==> config.mk <==
export PLATFORM = ihp-sg13g2
export DESIGN_NAME = hazard_scoreboard_flat
export DESIGN_NICKNAME = d
export VERILOG_FILES = /design/src/rtl/hazard_if.sv /design/src/rtl/hazard_scoreboard.sv /design/src/flat_wrapper.sv
export SDC_FILE = /design/constraint.sdc
export NUM_CORES = 1
export LEC_CHECK = 0
export BUFFER_PORTS_ARGS = -buffer_cell sg13g2_buf_2
export CAP_MARGIN = 25
export CORE_UTILIZATION = 56
export DETAILED_ROUTE_END_ITERATION = 12
export MAX_ROUTING_LAYER = Metal4
export PLACE_DENSITY = 0.87
export SYNTH_ARGS = -nofsm -noshare
export SYNTH_HDL_FRONTEND = slang
export SYNTH_SLANG_ARGS = --single-unit
==> constraint.sdc <==
create_clock -name clk -period 1.5 [get_ports clk]
set_input_delay 0.15 -clock clk [delete_from_list [all_inputs] [get_ports clk]]
set_output_delay 0.15 -clock clk [all_outputs]
set_load 0.02 [all_outputs]
==> src/rtl/hazard_if.sv <==
// ID-stage request and hazard/forwarding response bundle between control and the hazard scoreboard.
interface hazard_if #(
  parameter int unsigned REG_ADDR_W = 3,
  parameter int unsigned FWD_SEL_W  = 2
) ();
  logic                  id_valid;
  logic [REG_ADDR_W-1:0] id_rs1;
  logic                  id_rs1_used;
  logic [REG_ADDR_W-1:0] id_rs2;
  logic                  id_rs2_used;
  logic [REG_ADDR_W-1:0] id_rd;
  logic                  id_regwr;
  logic                  id_memrd;
  logic                  kill;
  logic                  stall;
  logic                  issue;
  logic [FWD_SEL_W-1:0]  fwd_a;
  logic [FWD_SEL_W-1:0]  fwd_b;
  logic [15:0]           stall_cnt;

  modport master (
    output id_valid, id_rs1, id_rs1_used, id_rs2, id_rs2_used, id_rd, id_regwr, id_memrd, kill,
    input  stall, issue, fwd_a, fwd_b, stall_cnt
  );

  modport slave (
    input  id_valid, id_rs1, id_rs1_used, id_rs2, id_rs2_used, id_rd, id_regwr, id_memrd, kill,
    output stall, issue, fwd_a, fwd_b, stall_cnt
  );
endinterface

==> src/rtl/hazard_scoreboard.sv <==
// Hazard/forwarding unit that shadows in-flight destinations in a private shift register and
// derives load-use stalls, issue and EX operand forward selects from the ID-stage request.
module hazard_scoreboard #(
  parameter int unsigned REG_ADDR_W  = 3,
  parameter int unsigned FWD_STAGES  = 3,
  parameter int unsigned LOAD_LAT    = 1,
  parameter int unsigned ZERO_REG_EN = 1,
  parameter int unsigned FWD_SEL_W   = 2
) (
  input  logic   clk,
  input  logic   reset,
  hazard_if.slave hz
);

  localparam int unsigned CNT_W = 16;

  typedef struct packed {
    logic                  v;
    logic [REG_ADDR_W-1:0] rd;
    logic                  regwr;
    logic                  memrd;
  } entry_t;

  entry_t               trk_q [FWD_STAGES];
  entry_t               id_entry;
  logic [CNT_W-1:0]     stall_cnt_q;

  logic                 hit_a, hit_b;
  logic                 load_a, load_b;
  logic [FWD_SEL_W-1:0] sel_a, sel_b;
  logic                 raw_stall;
  logic                 stall_c, issue_c;

  // A tracked entry produces source s for the ID instruction
  function automatic logic src_hit(input entry_t e, input logic [REG_ADDR_W-1:0] s,
                                   input logic used, input logic valid);
    return e.v && e.regwr && (e.rd == s) && used && valid &&
           !((ZERO_REG_EN != 0) && (s == '0));
  endfunction

  // Scan oldest to youngest so the youngest producer overwrites any older one
  always_comb begin
    hit_a  = 1'b0;
    hit_b  = 1'b0;
    load_a = 1'b0;
    load_b = 1'b0;
    sel_a  = '0;
    sel_b  = '0;
    for (int k = int'(FWD_STAGES) - 1; k >= 0; k--) begin
      if (src_hit(trk_q[k], hz.id_rs1, hz.id_rs1_used, hz.id_valid)) begin
        hit_a  = 1'b1;
        sel_a  = FWD_SEL_W'(k + 1);
        load_a = trk_q[k].memrd && (k < int'(LOAD_LAT));
      end
      if (src_hit(trk_q[k], hz.id_rs2, hz.id_rs2_used, hz.id_valid)) begin
        hit_b  = 1'b1;
        sel_b  = FWD_SEL_W'(k + 1);
        load_b = trk_q[k].memrd && (k < int'(LOAD_LAT));
      end
    end
  end

  // Kill dominates stall; reset gates every combinational response
  always_comb begin
    raw_stall = (hit_a && load_a) || (hit_b && load_b);
    stall_c   = !reset && !hz.kill && raw_stall;
    issue_c   = !reset && !hz.kill && !raw_stall && hz.id_valid;
    hz.stall  = stall_c;
    hz.issue  = issue_c;
    hz.fwd_a  = (issue_c && hit_a) ? sel_a : '0;
    hz.fwd_b  = (issue_c && hit_b) ? sel_b : '0;
  end

  always_comb begin
    id_entry       = '0;
    id_entry.v     = 1'b1;
    id_entry.rd    = hz.id_rd;
    id_entry.regwr = hz.id_regwr;
    id_entry.memrd = hz.id_memrd;
  end

  assign hz.stall_cnt = stall_cnt_q;

  // Tracking shift register and saturating stall counter
  always_ff @(posedge clk) begin
    if (reset) begin
      for (int k = 0; k < int'(FWD_STAGES); k++) begin
        trk_q[k] <= '0;
      end
      stall_cnt_q <= '0;
    end else begin
      trk_q[0] <= issue_c ? id_entry : '0;
      for (int k = 1; k < int'(FWD_STAGES); k++) begin
        trk_q[k] <= trk_q[k-1];
      end
      if (stall_c && (stall_cnt_q != {CNT_W{1'b1}})) begin
        stall_cnt_q <= stall_cnt_q + CNT_W'(1);
      end
    end
  end

endmodule
==> src/flat_wrapper.sv <==
// flat-port wrapper written by rule: the top's interface ports become plain ports
module hazard_scoreboard_flat 
#(
  parameter int unsigned REG_ADDR_W  = 3,
  parameter int unsigned FWD_STAGES  = 3,
  parameter int unsigned LOAD_LAT    = 1,
  parameter int unsigned ZERO_REG_EN = 1,
  parameter int unsigned FWD_SEL_W   = 2
)
  (clk, reset, hz_id_valid, hz_id_rs1, hz_id_rs1_used, hz_id_rs2, hz_id_rs2_used, hz_id_rd, hz_id_regwr, hz_id_memrd, hz_kill, hz_stall, hz_issue, hz_fwd_a, hz_fwd_b, hz_stall_cnt);
  hazard_if #(.REG_ADDR_W(REG_ADDR_W), .FWD_SEL_W(FWD_SEL_W)) hz_i ();
  input  logic clk;
  input  logic reset;
  input wire logic [$bits(hz_i.id_valid)-1:0] hz_id_valid;
  input wire logic [$bits(hz_i.id_rs1)-1:0] hz_id_rs1;
  input wire logic [$bits(hz_i.id_rs1_used)-1:0] hz_id_rs1_used;
  input wire logic [$bits(hz_i.id_rs2)-1:0] hz_id_rs2;
  input wire logic [$bits(hz_i.id_rs2_used)-1:0] hz_id_rs2_used;
  input wire logic [$bits(hz_i.id_rd)-1:0] hz_id_rd;
  input wire logic [$bits(hz_i.id_regwr)-1:0] hz_id_regwr;
  input wire logic [$bits(hz_i.id_memrd)-1:0] hz_id_memrd;
  input wire logic [$bits(hz_i.kill)-1:0] hz_kill;
  output wire logic [$bits(hz_i.stall)-1:0] hz_stall;
  output wire logic [$bits(hz_i.issue)-1:0] hz_issue;
  output wire logic [$bits(hz_i.fwd_a)-1:0] hz_fwd_a;
  output wire logic [$bits(hz_i.fwd_b)-1:0] hz_fwd_b;
  output wire logic [$bits(hz_i.stall_cnt)-1:0] hz_stall_cnt;
  assign hz_i.id_valid = hz_id_valid;
  assign hz_i.id_rs1 = hz_id_rs1;
  assign hz_i.id_rs1_used = hz_id_rs1_used;
  assign hz_i.id_rs2 = hz_id_rs2;
  assign hz_i.id_rs2_used = hz_id_rs2_used;
  assign hz_i.id_rd = hz_id_rd;
  assign hz_i.id_regwr = hz_id_regwr;
  assign hz_i.id_memrd = hz_id_memrd;
  assign hz_i.kill = hz_kill;
  assign hz_stall = hz_i.stall;
  assign hz_issue = hz_i.issue;
  assign hz_fwd_a = hz_i.fwd_a;
  assign hz_fwd_b = hz_i.fwd_b;
  assign hz_stall_cnt = hz_i.stall_cnt;
  hazard_scoreboard #(.REG_ADDR_W(REG_ADDR_W), .FWD_STAGES(FWD_STAGES), .LOAD_LAT(LOAD_LAT), .ZERO_REG_EN(ZERO_REG_EN), .FWD_SEL_W(FWD_SEL_W)) u_core (.clk(clk), .reset(reset), .hz(hz_i));
endmodule
==> results of run 1 <==
worst max-delay path, stage by stage (launching register included):
cell,delay (ns)
dfrbpq_2,0.21
xor2_1,0.12
nor4_2,0.21
a22oi_1,0.15
o21ai_1,0.16
buf_2,0.13
a21oi_1,0.04
buf_2,0.10
cells by family (layout without fill, tap and decap cells):
family	Yosys count	in the layout	share of synthesized area
simple gates	100	100	0.295
flops	32	32	0.471
compound gates	25	25	0.0697
buf+inv	20	76	0.0463
xor+xnor	18	18	0.0784
mux	7	7	0.0381
other cells	1	32	0.00218
power groups by stage:
stage | clock network, mW | logic [mW] | registers (mW)
floorplan | 0 | 0.0471 | 1.18
global placement | 0 | 0.0746 | 1.18
detailed placement | 0 | 0.0766 | 1.18
CTS | 0.420 | 0.0783 | 1.17
global route | 0.455 | 0.0901 | 1.17
finish | 0.410 | 0.0812 | 1.17
what timing repair did:
item,4_1_cts,5_1_grt
setup buffers,1,5
pin swaps,2,3
hold endpoints to repair,0,0
resized for setup,0,6
endpoints found under the setup margin,2,4
flip-flops by register name, summed over array words and instances, names as in the netlist:
signal / count
u_core.hz.stall_cnt: 16
u_core.trk_q: 16
final cells by class:
| type | count | area [um^2] |
|---|---|---|
| inverter | 13 | 70.8 |
| tie | 32 | 232 |
| timing repair buffer | 54 | 486 |
| multi-input combinational | 150 | 1610 |
| fill | 295 | 1700 |
| clock buffer | 9 | 131 |
| sequential | 32 | 1570 |
per-stage QoR:
stage	instance area, um^2	TNS (ns)
final	4100	0
after detailed placement	3910	0
after global routing	4100	-0.282
after floorplan	3560	0
after global placement	3910	0
after CTS	4050	0
cell usage after synthesis, drive strengths merged:
master	n
a21oi	12
a22oi	3
and2	3
and3	1
and4	6
buf	7
dfrbpq	32
inv	13
mux2	7
nand2	17
nand2b	1
nand3	6
nand3b	1
nand4	5
nor2	19
nor2b	15
nor3	7
nor4	8
o21ai	10
or2	1
or3	8
or4	2
tiehi	1
xnor2	4
xor2	14
per-layer routing:
layer	GRT usage	share of wire	up-vias
Metal3	0.0995	0.39	62
Metal4	0.00655	0.060	0
Metal1	-	-	867
Metal2	0.205	0.55	693
Metal5	-	0	-
worst max path at each step:
stage | start | end | slack (ns) | cells after the start
2_1_floorplan | u_core.trk_q[0][2]$_SDFF_PP0_ | hz_fwd_a[0] | 0.32 | 6
3_3_place_gp | hz_id_rs1[1] | u_core.hz.stall_cnt[11]$_SDFFE_PP0P_ | 0.16 | 7
3_5_place_dp | hz_id_rs1[1] | u_core.hz.stall_cnt[6]$_SDFFE_PP0P_ | 0.1 | 7
4_1_cts | u_core.trk_q[0][4]$_SDFF_PP0_ | hz_fwd_a[0] | 0.01 | 7
5_1_grt | u_core.trk_q[0][4]$_SDFF_PP0_ | hz_fwd_b[0] | -0.08 | 7
6_report | u_core.trk_q[0][3]$_SDFF_PP0_ | hz_fwd_b[0] | 0.03 | 7
==> flow_summary_export.csv, run 1 <==
group,metric,value,unit
power,total_power,1.66,mW
drt,vias,1622,
synth,seq_area_frac_synth,0.471,
cts,clk_latency,0.22,ns
power,peakVddDrop,0.00494,V
drt,vias_per_cell,5.59,
worst_setup_path,startpoint_type,"flip-flop",
timing,clock_skew,0.00450,ns
finish,syn_to_final_growth,23.2,%
worst_setup_path,r2r_slack,0.09,ns
worst_setup_path,timing.rr.end,"u_core.hz.stall_cnt[6]$_SDFFE_PP0P_",
cts,holdBufCountCts,0,
finish,fin_cells,290,
finish,fin_nets,309,
finish,antenna_cells,0,
floorplanning,die_area,0.0126,mm^2
cts,clkSinkCount,32,
floorplanning,start_util,0.574,
power,p_per_area,404,mW/mm^2
drt,ant_nets,0,
cts,root_buffer,"buf_4",
finish,final_common_cell,"buf_2",
power,switching_share,0.148,
drt,drc,0,
worst_setup_path,worstPathRequired,1.35,ns
drt,drt-metal2-wl,3540,um
synth,synth_cell_types,30,
worst_setup_path,critPathKind,"reg2out",
worst_setup_path,worst-path-max-fanout,4,
cts,tritoncts,"done",
cts,path_clk_slew,0.03,ns
drt,drtPass1Iterations,4,
worst_setup_path,cp.arrival,1.32,ns
cts,cts_htree_levels,3,
hold_path,hold_end,"u_core.trk_q[0][3]$_SDFF_PP0_",
power,power.net_switching,245,uW
floorplanning,tap_cells,0,
global_route,overflow,0,
timing,maxSlewViolCount,0,
timing,relSlewSlack,0.880,
synth,synth_area_leader_cell,"dfrbpq_1",
worst_setup_path,endpoint_kind,"output port",
floorplanning,core,0.00581,mm^2
finish,mostFrequentLayoutCells,"buf_2, tiehi, dfrbpq_1, nor2_1, nand2_1",
timing,worstMarginPinSlew,0.301,ns
drt,wl_metal3,2560,um
timing,setup_slack,0.0281,ns
floorplanning,die_h,112,um
run_status,status,"complete, no violations",
global_route,grt_pass1_wl,10200,um
finish,final_util,0.707,
power,p_clk_frac,0.247,
timing,holdWs,0.0784,ns
global_route,grt_antenna_before_repair,0,
placement,gp_congestion,0.600,
floorplanning,rows,20,
cts,clk_path_buf_depth,2,
worst_setup_path,reg2reg_from,"u_core.trk_q[0][4]$_SDFF_PP0_",
synth,synth_area,0.00333,mm^2
power,p_leak,123,nW
timing,setup_viol,0,
timing,rsz0062_at_grt,"true",
timing,final_hold_viol_count,0,
job,maxCapViolations,0,
global_route,grt_start_max_net_pins,9,
hold_path,worstHoldPathType,"in2reg",
placement,pre_cts_ws,0.0986,ns
worst_setup_path,ff2ff_path_depth,7,
drt,initialDrtViolationCount,113,
floorplanning,num_io_pins,39,
power,intPower,1.41,mW
hold_path,hold_depth,3,
global_route,grt_pass1_vias,1670,
power,power_frac_comb,0.049,
synth,syn-mean-instance-area,16.4,um^2
floorplanning,chipWidth,112,um
timing,drv_fanout,0,
placement,placed_cells,276,
power,power_frac_seq,0.704,
cts,cts_buffers,9,
synth,ys_seq_elements,32,
synth,synthCells,203,
timing,finalCriticalPeriod,1.47,ns
placement,place_hpwl,5060,um
global_route,track_usage,0.103,
hold_path,min_from,"hz_id_rd[1]",
finish,drive_above_1_share,0.207,
drt,dr_wl_metal4,387,um
synth,yosysWarningCount,2,
drt,wl_per_cell,22.4,um
drt,routed_wl,6490,um
synth,netlist.area_leader.share,0.471,
timing,fin_crit_sh,0.981,
timing,fmax,0.679,GHz
placement,port_buffers,38,
synth,yosys-top-cells-area,"dfrbpq_1, xor2_1, nor2_1, nor2b_1, mux2_1",
No activity file was read; power rests on OpenSTA's default activity.
==> inputs of run 2 (changes only) <==
--- a/config.mk
+++ b/config.mk
@@ -5,12 +5,13 @@
 export SDC_FILE = /design/constraint.sdc
 export NUM_CORES = 1
 export LEC_CHECK = 0
+export ABC_AREA = 1
 export BUFFER_PORTS_ARGS = -buffer_cell sg13g2_buf_2
 export CAP_MARGIN = 25
-export CORE_UTILIZATION = 56
+export CORE_UTILIZATION = 55
 export DETAILED_ROUTE_END_ITERATION = 12
 export MAX_ROUTING_LAYER = Metal4
-export PLACE_DENSITY = 0.87
+export PLACE_DENSITY = 0.86
 export SYNTH_ARGS = -nofsm -noshare
 export SYNTH_HDL_FRONTEND = slang
 export SYNTH_SLANG_ARGS = --single-unit
==> run 2 against run 1 <==
Synthesized cell count up 4.4%. Worst setup slack better by 0.00076 ns. Total power up 2.7%. Critical path depth up 4. Maximum frequency about the same. Non-clock buffer count up 13. Final area up 1.4%. Largest power group unchanged. Highest routed layer unchanged.
==> flow_summary_export.csv, run 2 <==
group,metric,value,unit
run_status,status,"complete, no violations",
finish,seq_area,0.00158,mm^2
finish,fin_area,0.00416,mm^2
synth,ys_seq_elements,32,
timing,tns,0,ns
placement,placed_area,0.00377,mm^2
cts,root_buffer,"buf_4",
timing,final_hold_viol_count,0,
synth,synth.most_common_cell,"dfrbpq_1",
power,total_power,1.70,mW
timing,clock_skew,0.00516,ns
drt,drtPass1Iterations,4,
finish,fin_cells,320,
placement,gp_congestion,0.581,
timing,fmax,0.680,GHz
power,p_leak,101,nW
floorplanning,start_util,0.583,
cts,clk_latency,0.21,ns
synth,synth_area,0.00315,mm^2
floorplanning,rows,19,
floorplanning,die_h,111,um
cts,clk_path_buf_depth,2,
floorplanning,core,0.00541,mm^2
finish,mostFrequentLayoutCells,"buf_2, tiehi, buf_1, dfrbpq_1, inv_1",
floorplanning,chipWidth,111,um
worst_setup_path,critPathKind,"reg2reg",
power,power_frac_seq,0.685,
global_route,grt_pass1_wl,9080,um
power,switching_share,0.147,
power,power.net_switching,250,uW
cts,cts_htree_levels,3,
drt,initialDrtViolationCount,63,
power,power_frac_comb,0.046,
timing,worstMarginPinSlew,0.259,ns
synth,syn-mean-instance-area,14.9,um^2
synth,seq_area_frac_synth,0.497,
synth,synth_common_cells,"dfrbpq_1, inv_1, nand2_1",
synth,netlist.area_leader.share,0.497,
timing,relSlewSlack,0.897,
finish,fin_nets,334,
timing,finalCriticalPeriod,1.47,ns
finish,syn_to_final_growth,31.9,%
power,intPower,1.45,mW
cts,tritoncts,"done",
global_route,grt_antenna_before_repair,0,
floorplanning,die_area,0.0123,mm^2
worst_setup_path,startpoint_type,"flip-flop",
finish,n_fill_cell,238,
cts,cts_buffers,9,
global_route,grt_pass1_vias,1569,
worst_setup_path,worst-path-max-fanout,4,
timing,setup_slack,0.0289,ns
placement,pre_cts_ws,0.0140,ns
global_route,track_usage,0.0937,
cts,clkSinkCount,32,
synth,yosys-top-cells-area,"dfrbpq_1, xor2_1, nand2_1, nor2b_1, a21oi_1",
floorplanning,tap_cells,0,
worst_setup_path,endpoint_kind,"flip-flop",
drt,vias_per_cell,5.10,
global_route,overflow,0,
synth,synth_ff_type,"dfrbpq_1",
finish,multi_input_area,0.00141,mm^2
drt,vias,1633,
placement,place_hpwl,4370,um
placement,port_buffers,38,
timing,setup_viol,0,
drt,ant_nets,0,
finish,final_common_cell,"buf_2",
drt,routed_wl,5890,um
worst_setup_path,worstPathRequired,1.60,ns
cts,path_clk_slew,0.04,ns
drt,wl_per_cell,18.4,um
placement,placed_cells,291,
drt,drc,0,
power,p_per_area,409,mW/mm^2
floorplanning,num_io_pins,39,
worst_setup_path,cp.arrival,1.57,ns
timing,rsz0062_at_grt,"true",
timing,drv_fanout,0,
cts,holdBufCountCts,0,
synth,synth_area_leader_cell,"dfrbpq_1",
timing,maxSlewViolCount,0,
synth,yosysWarningCount,2,
timing,holdWs,0.0849,ns
power,p_clk_frac,0.269,
global_route,grt_start_max_net_pins,9,
finish,final_util,0.769,
synth,synth_cell_types,23,
job,maxCapViolations,0,
timing,fin_crit_sh,0.981,
power,peakVddDrop,0.00669,V
finish,antenna_cells,0,
hold_path,worstHoldPathType,"in2reg",
synth,synthCells,212,
finish,drive_above_1_share,0.225,
-- run 2: cell count changes in the layout (fill, tap and decap cells not counted), sizes merged, moves of 3 or more --
cell	before	now
nand4	5	2
nor4	8	4
nor2b	15	21
inv	13	29
buf	63	81
mux2	7	0
a22oi	3	0
o21ai	10	6
or3	8	0
nand3	6	15
nor3	7	13
nand2	17	27
a21oi	12	17
and4	6	0
-- run 2: area by class of cell --
type,count,share of cell area
repair buffers,67,0.146
multi-input cells,146,0.339
flip-flops and latches,32,0.379
inverters,29,0.0401
clock buffers,14,0.0401
tie cells,32,0.0558
-- run 2: power by group through the flow --
stage	Sequential, mW	Combinational, mW	Clock (mW)
global placement	1.18	0.0700	0
finish	1.17	0.0788	0.458
global route	1.17	0.0867	0.516
floorplan	1.18	0.0436	0
detailed placement	1.18	0.0723	0
CTS	1.17	0.0729	0.473
-- run 2: routing by layer --
| metal | share of wire | wire length (um) | global-route usage |
|---|---|---|---|
| Metal5 | 0 | 0 | - |
| Metal4 | 0.038 | 226 | 0 |
| Metal3 | 0.41 | 2390 | 0.100 |
| Metal2 | 0.56 | 3270 | 0.179 |
-- run 2: cells by family after synthesis --
logic type,count (synthesis),share of synthesized area
AOI/OAI and AO/OA,23,0.0662
and+or+nand+nor,107,0.291
DFF,32,0.497
other,1,0.00230
buffers and inverters,33,0.0696
xor gates and xnor gates,16,0.0736
-- run 2: worst paths after layout --
| kind | start | end | slack [ns] | cells past startpoint |
|---|---|---|---|---|
| min reg2reg | u_core.trk_q[0][5]$_SDFF_PP0_ | u_core.trk_q[0][11]$_SDFF_PP0_ | 0.27 | 1 |
| max reg2reg | u_core.hz.stall_cnt[1]$_SDFFE_PP0P_ | u_core.hz.stall_cnt[11]$_SDFFE_PP0P_ | 0.03 | 11 |
| max | u_core.hz.stall_cnt[1]$_SDFFE_PP0P_ | u_core.hz.stall_cnt[11]$_SDFFE_PP0P_ | 0.03 | 11 |
| min | hz_id_rd[2] | u_core.trk_q[0][4]$_SDFF_PP0_ | 0.08 | 2 |
-- run 2: repair_timing --
item,4_1_cts,5_1_grt
resized for setup,3,20
setup endpoints to repair,5,22
setup buffers,9,9
pin swaps,0,5
-- run 2: worst max-delay path: stages, from the launching register on --
cell and delay, ns:
dfrbpq_2 0.20, nand3_1 0.11, nor3_2 0.12, nand4_1 0.13, buf_1 0.13, nor3_2 0.10, nand4_1 0.19, buf_1 0.11
nor3_2 0.10, nor3_1 0.06, nor2b_1 0.07, nor2_1 0.04
==> inputs of run 3 (changes only) <==
--- a/config.mk
+++ b/config.mk
@@ -8,10 +8,11 @@
 export ABC_AREA = 1
 export BUFFER_PORTS_ARGS = -buffer_cell sg13g2_buf_2
 export CAP_MARGIN = 25
-export CORE_UTILIZATION = 55
+export CORE_MARGIN = 25
+export CORE_UTILIZATION = 45
 export DETAILED_ROUTE_END_ITERATION = 12
 export MAX_ROUTING_LAYER = Metal4
-export PLACE_DENSITY = 0.86
+export PLACE_DENSITY = 0.73
 export SYNTH_ARGS = -nofsm -noshare
 export SYNTH_HDL_FRONTEND = slang
 export SYNTH_SLANG_ARGS = --single-unit
==> run 3 against run 2 <==
The run now ends with negative setup slack unresolved. Critical path depth did not move. Wire length rose by 8.9%. Utilization fell by 14 points. Non-clock buffer count rose by 2. Register-to-register slack got worse by 0.08 ns. Final cell count rose by 1.3%. Total power rose by 1.7%. Global-route usage fell by 2.5 points. Critical path type unchanged.
==> flow_summary_export.csv, run 3 (same netlist as run 2, synthesis figures left out) <==
group,metric,value,unit
cts,path_clk_slew,0.04,ns
drt,routed_wl,6410,um
hold_path,hold_depth,2,
worst_setup_path,ff2ff_path_depth,11,
drt,initialDrtViolationCount,47,
worst_setup_path,critPathMaxStageDelay,0.19,ns
timing,maxSlewViolCount,0,
floorplanning,die_h,134,um
placement,place_hpwl,4940,um
floorplanning,tap_cells,0,
global_route,grt_start_max_net_pins,9,
floorplanning,die_area,0.0179,mm^2
drt,drtPass1Iterations,4,
power,p_leak,165,nW
global_route,track_usage,0.0690,
drt,ant_nets,0,
cts,holdBufCountCts,0,
timing,final_hold_viol_count,0,
finish,final_common_cell,"buf_2",
floorplanning,num_io_pins,39,
timing,fin_crit_sh,1.04,
drt,vias_per_cell,4.93,
finish,antenna_cells,0,
global_route,grt_pass1_vias,1598,
worst_setup_path,endpoint_kind,"flip-flop",
run_status,status,"complete, but fails checks",
floorplanning,chipWidth,134,um
drt,wl_per_cell,19.8,um
finish,n_fill_cell,376,
timing,worstMarginPinSlew,0.220,ns
timing,fmax,0.643,GHz
floorplanning,start_util,0.478,
power,total_power,1.73,mW
power,peakVddDrop,0.00500,V
timing,tns,-0.353,ns
finish,drive_above_1_share,0.225,
timing,setup_slack,-0.0548,ns
floorplanning,rows,21,
worst_setup_path,critPathKind,"reg2reg",
drt,drc,0,
cts,cts_htree_levels,3,
timing,rsz0062_at_grt,"true",
cts,tritoncts,"done",
cts,clkSinkCount,32,
worst_setup_path,crit_path_frequent_cell,"nand3_1",
worst_setup_path,worst-path-max-fanout,8,
worst_setup_path,slowest_stage,"dfrbpq_2",
hold_path,worstHoldPathType,"in2reg",
worst_setup_path,startpoint_type,"flip-flop",
finish,syn_to_final_growth,32.2,%
global_route,overflow,0,
run_status,violations,"negative setup slack",
cts,cts_buffers,9,
worst_setup_path,cp.arrival,1.65,ns
floorplanning,core,0.00659,mm^2
timing,drv_fanout,0,
cts,clk_path_buf_depth,2,
worst_setup_path,worstPathRequired,1.60,ns
cts,root_buffer,"buf_4",
global_route,grt_pass1_wl,9810,um
job,maxCapViolations,0,
timing,relSlewSlack,0.912,
timing,setup_viol,12,
finish,mostFrequentLayoutCells,"buf_2, buf_1, tiehi, dfrbpq_1, inv_1",
finish,fin_nets,336,
cts,clk_latency,0.22,ns
global_route,grt_antenna_before_repair,0,
power,p_per_area,416,mW/mm^2
drt,vias,1597,
placement,gp_congestion,0.597,
placement,port_buffers,38,
worst_setup_path,worstPathCellList,"nand3_1 > nor3_2 > nand4_1 > nor2_1 > nand3_1 > nor3_2 > nand3_1 > buf_2 > nand3_1 > buf_1 > a21oi_1",
timing,clock_skew,0.00761,ns
timing,finalCriticalPeriod,1.55,ns
[run 3: cell types whose count changed in the layout (fill, tap and decap cells not counted), moves of 2 or more]
cell | previous run | this run
a21oi_2 | 3 | 1
buf_8 | 3 | 1
buf_1 | 30 | 35
a21oi_1 | 14 | 16
[run 3: worst max-delay path, delay by kind of cell, from the launching register on]
kind,cells,cell delay (ns)
AOI/OAI and AO/OA,1,0.06
buffers and inverters,2,0.24
and+or+nand+nor,8,0.94
DFF,1,0.19
[run 3: power by group]
| group | switching (mW) | internal (mW) |
|---|---|---|
| Sequential | 0.00370 | 1.16 |
| Combinational | 0.0437 | 0.0342 |
| Clock | 0.216 | 0.272 |
| Total | 0.263 | 1.47 |
[run 3: path summary, 6_finish.rpt]
kind | from | end | slack (ns)
worst max register to register | u_core.hz.stall_cnt[0]$_SDFFE_PP0P_ | u_core.hz.stall_cnt[7]$_SDFFE_PP0P_ | -0.05
worst max-delay path | u_core.hz.stall_cnt[0]$_SDFFE_PP0P_ | u_core.hz.stall_cnt[7]$_SDFFE_PP0P_ | -0.05
worst min-delay path | hz_id_rd[2] | u_core.trk_q[0][4]$_SDFF_PP0_ | 0.08
worst min register to register | u_core.trk_q[0][7]$_SDFF_PP0_ | u_core.trk_q[0][13]$_SDFF_PP0_ | 0.27
[run 3: per-layer routing]
metal	vias to the layer above	GRT usage	wire (um)	part of all wire
Metal1	892	-	-	-
Metal2	682	0.126	3600	0.56
Metal3	23	0.0783	2750	0.43
Metal4	0	0	60	0.0094
Metal5	-	-	0	0
[run 3: final cells by class]
class                   instances  area (um^2)  area share
clock buffers                  16          181      0.0435
multi-input cells             146         1420       0.340
tie cells                      32          232      0.0557
flip-flops and latches         32         1580       0.378
repair buffers                 69          595       0.143
inverters                      29          163      0.0392
[run 3: repair_timing]
action | in CTS | in global routing
resized for setup | 1 | 20
setup buffers | 1 | 14
pin swaps | 1 | 5
endpoints found under the setup margin | 7 | 21
[run 3: metrics by stage]
step            util  hold WS (ns)  instance area [um^2]  setup slack [ns]  std cells
2_1_floorplan      -         0.203                  3380           -0.0226        243
3_3_place_gp   0.576         0.260                  3800           -0.0349        294
3_5_place_dp   0.576         0.261                  3800           -0.0296        294
4_1_cts        0.605        0.0688                  3990           0.00359        311
5_1_grt        0.632        0.0618                  4170            -0.182        324
6_report       0.632        0.0803                  4170           -0.0548        324
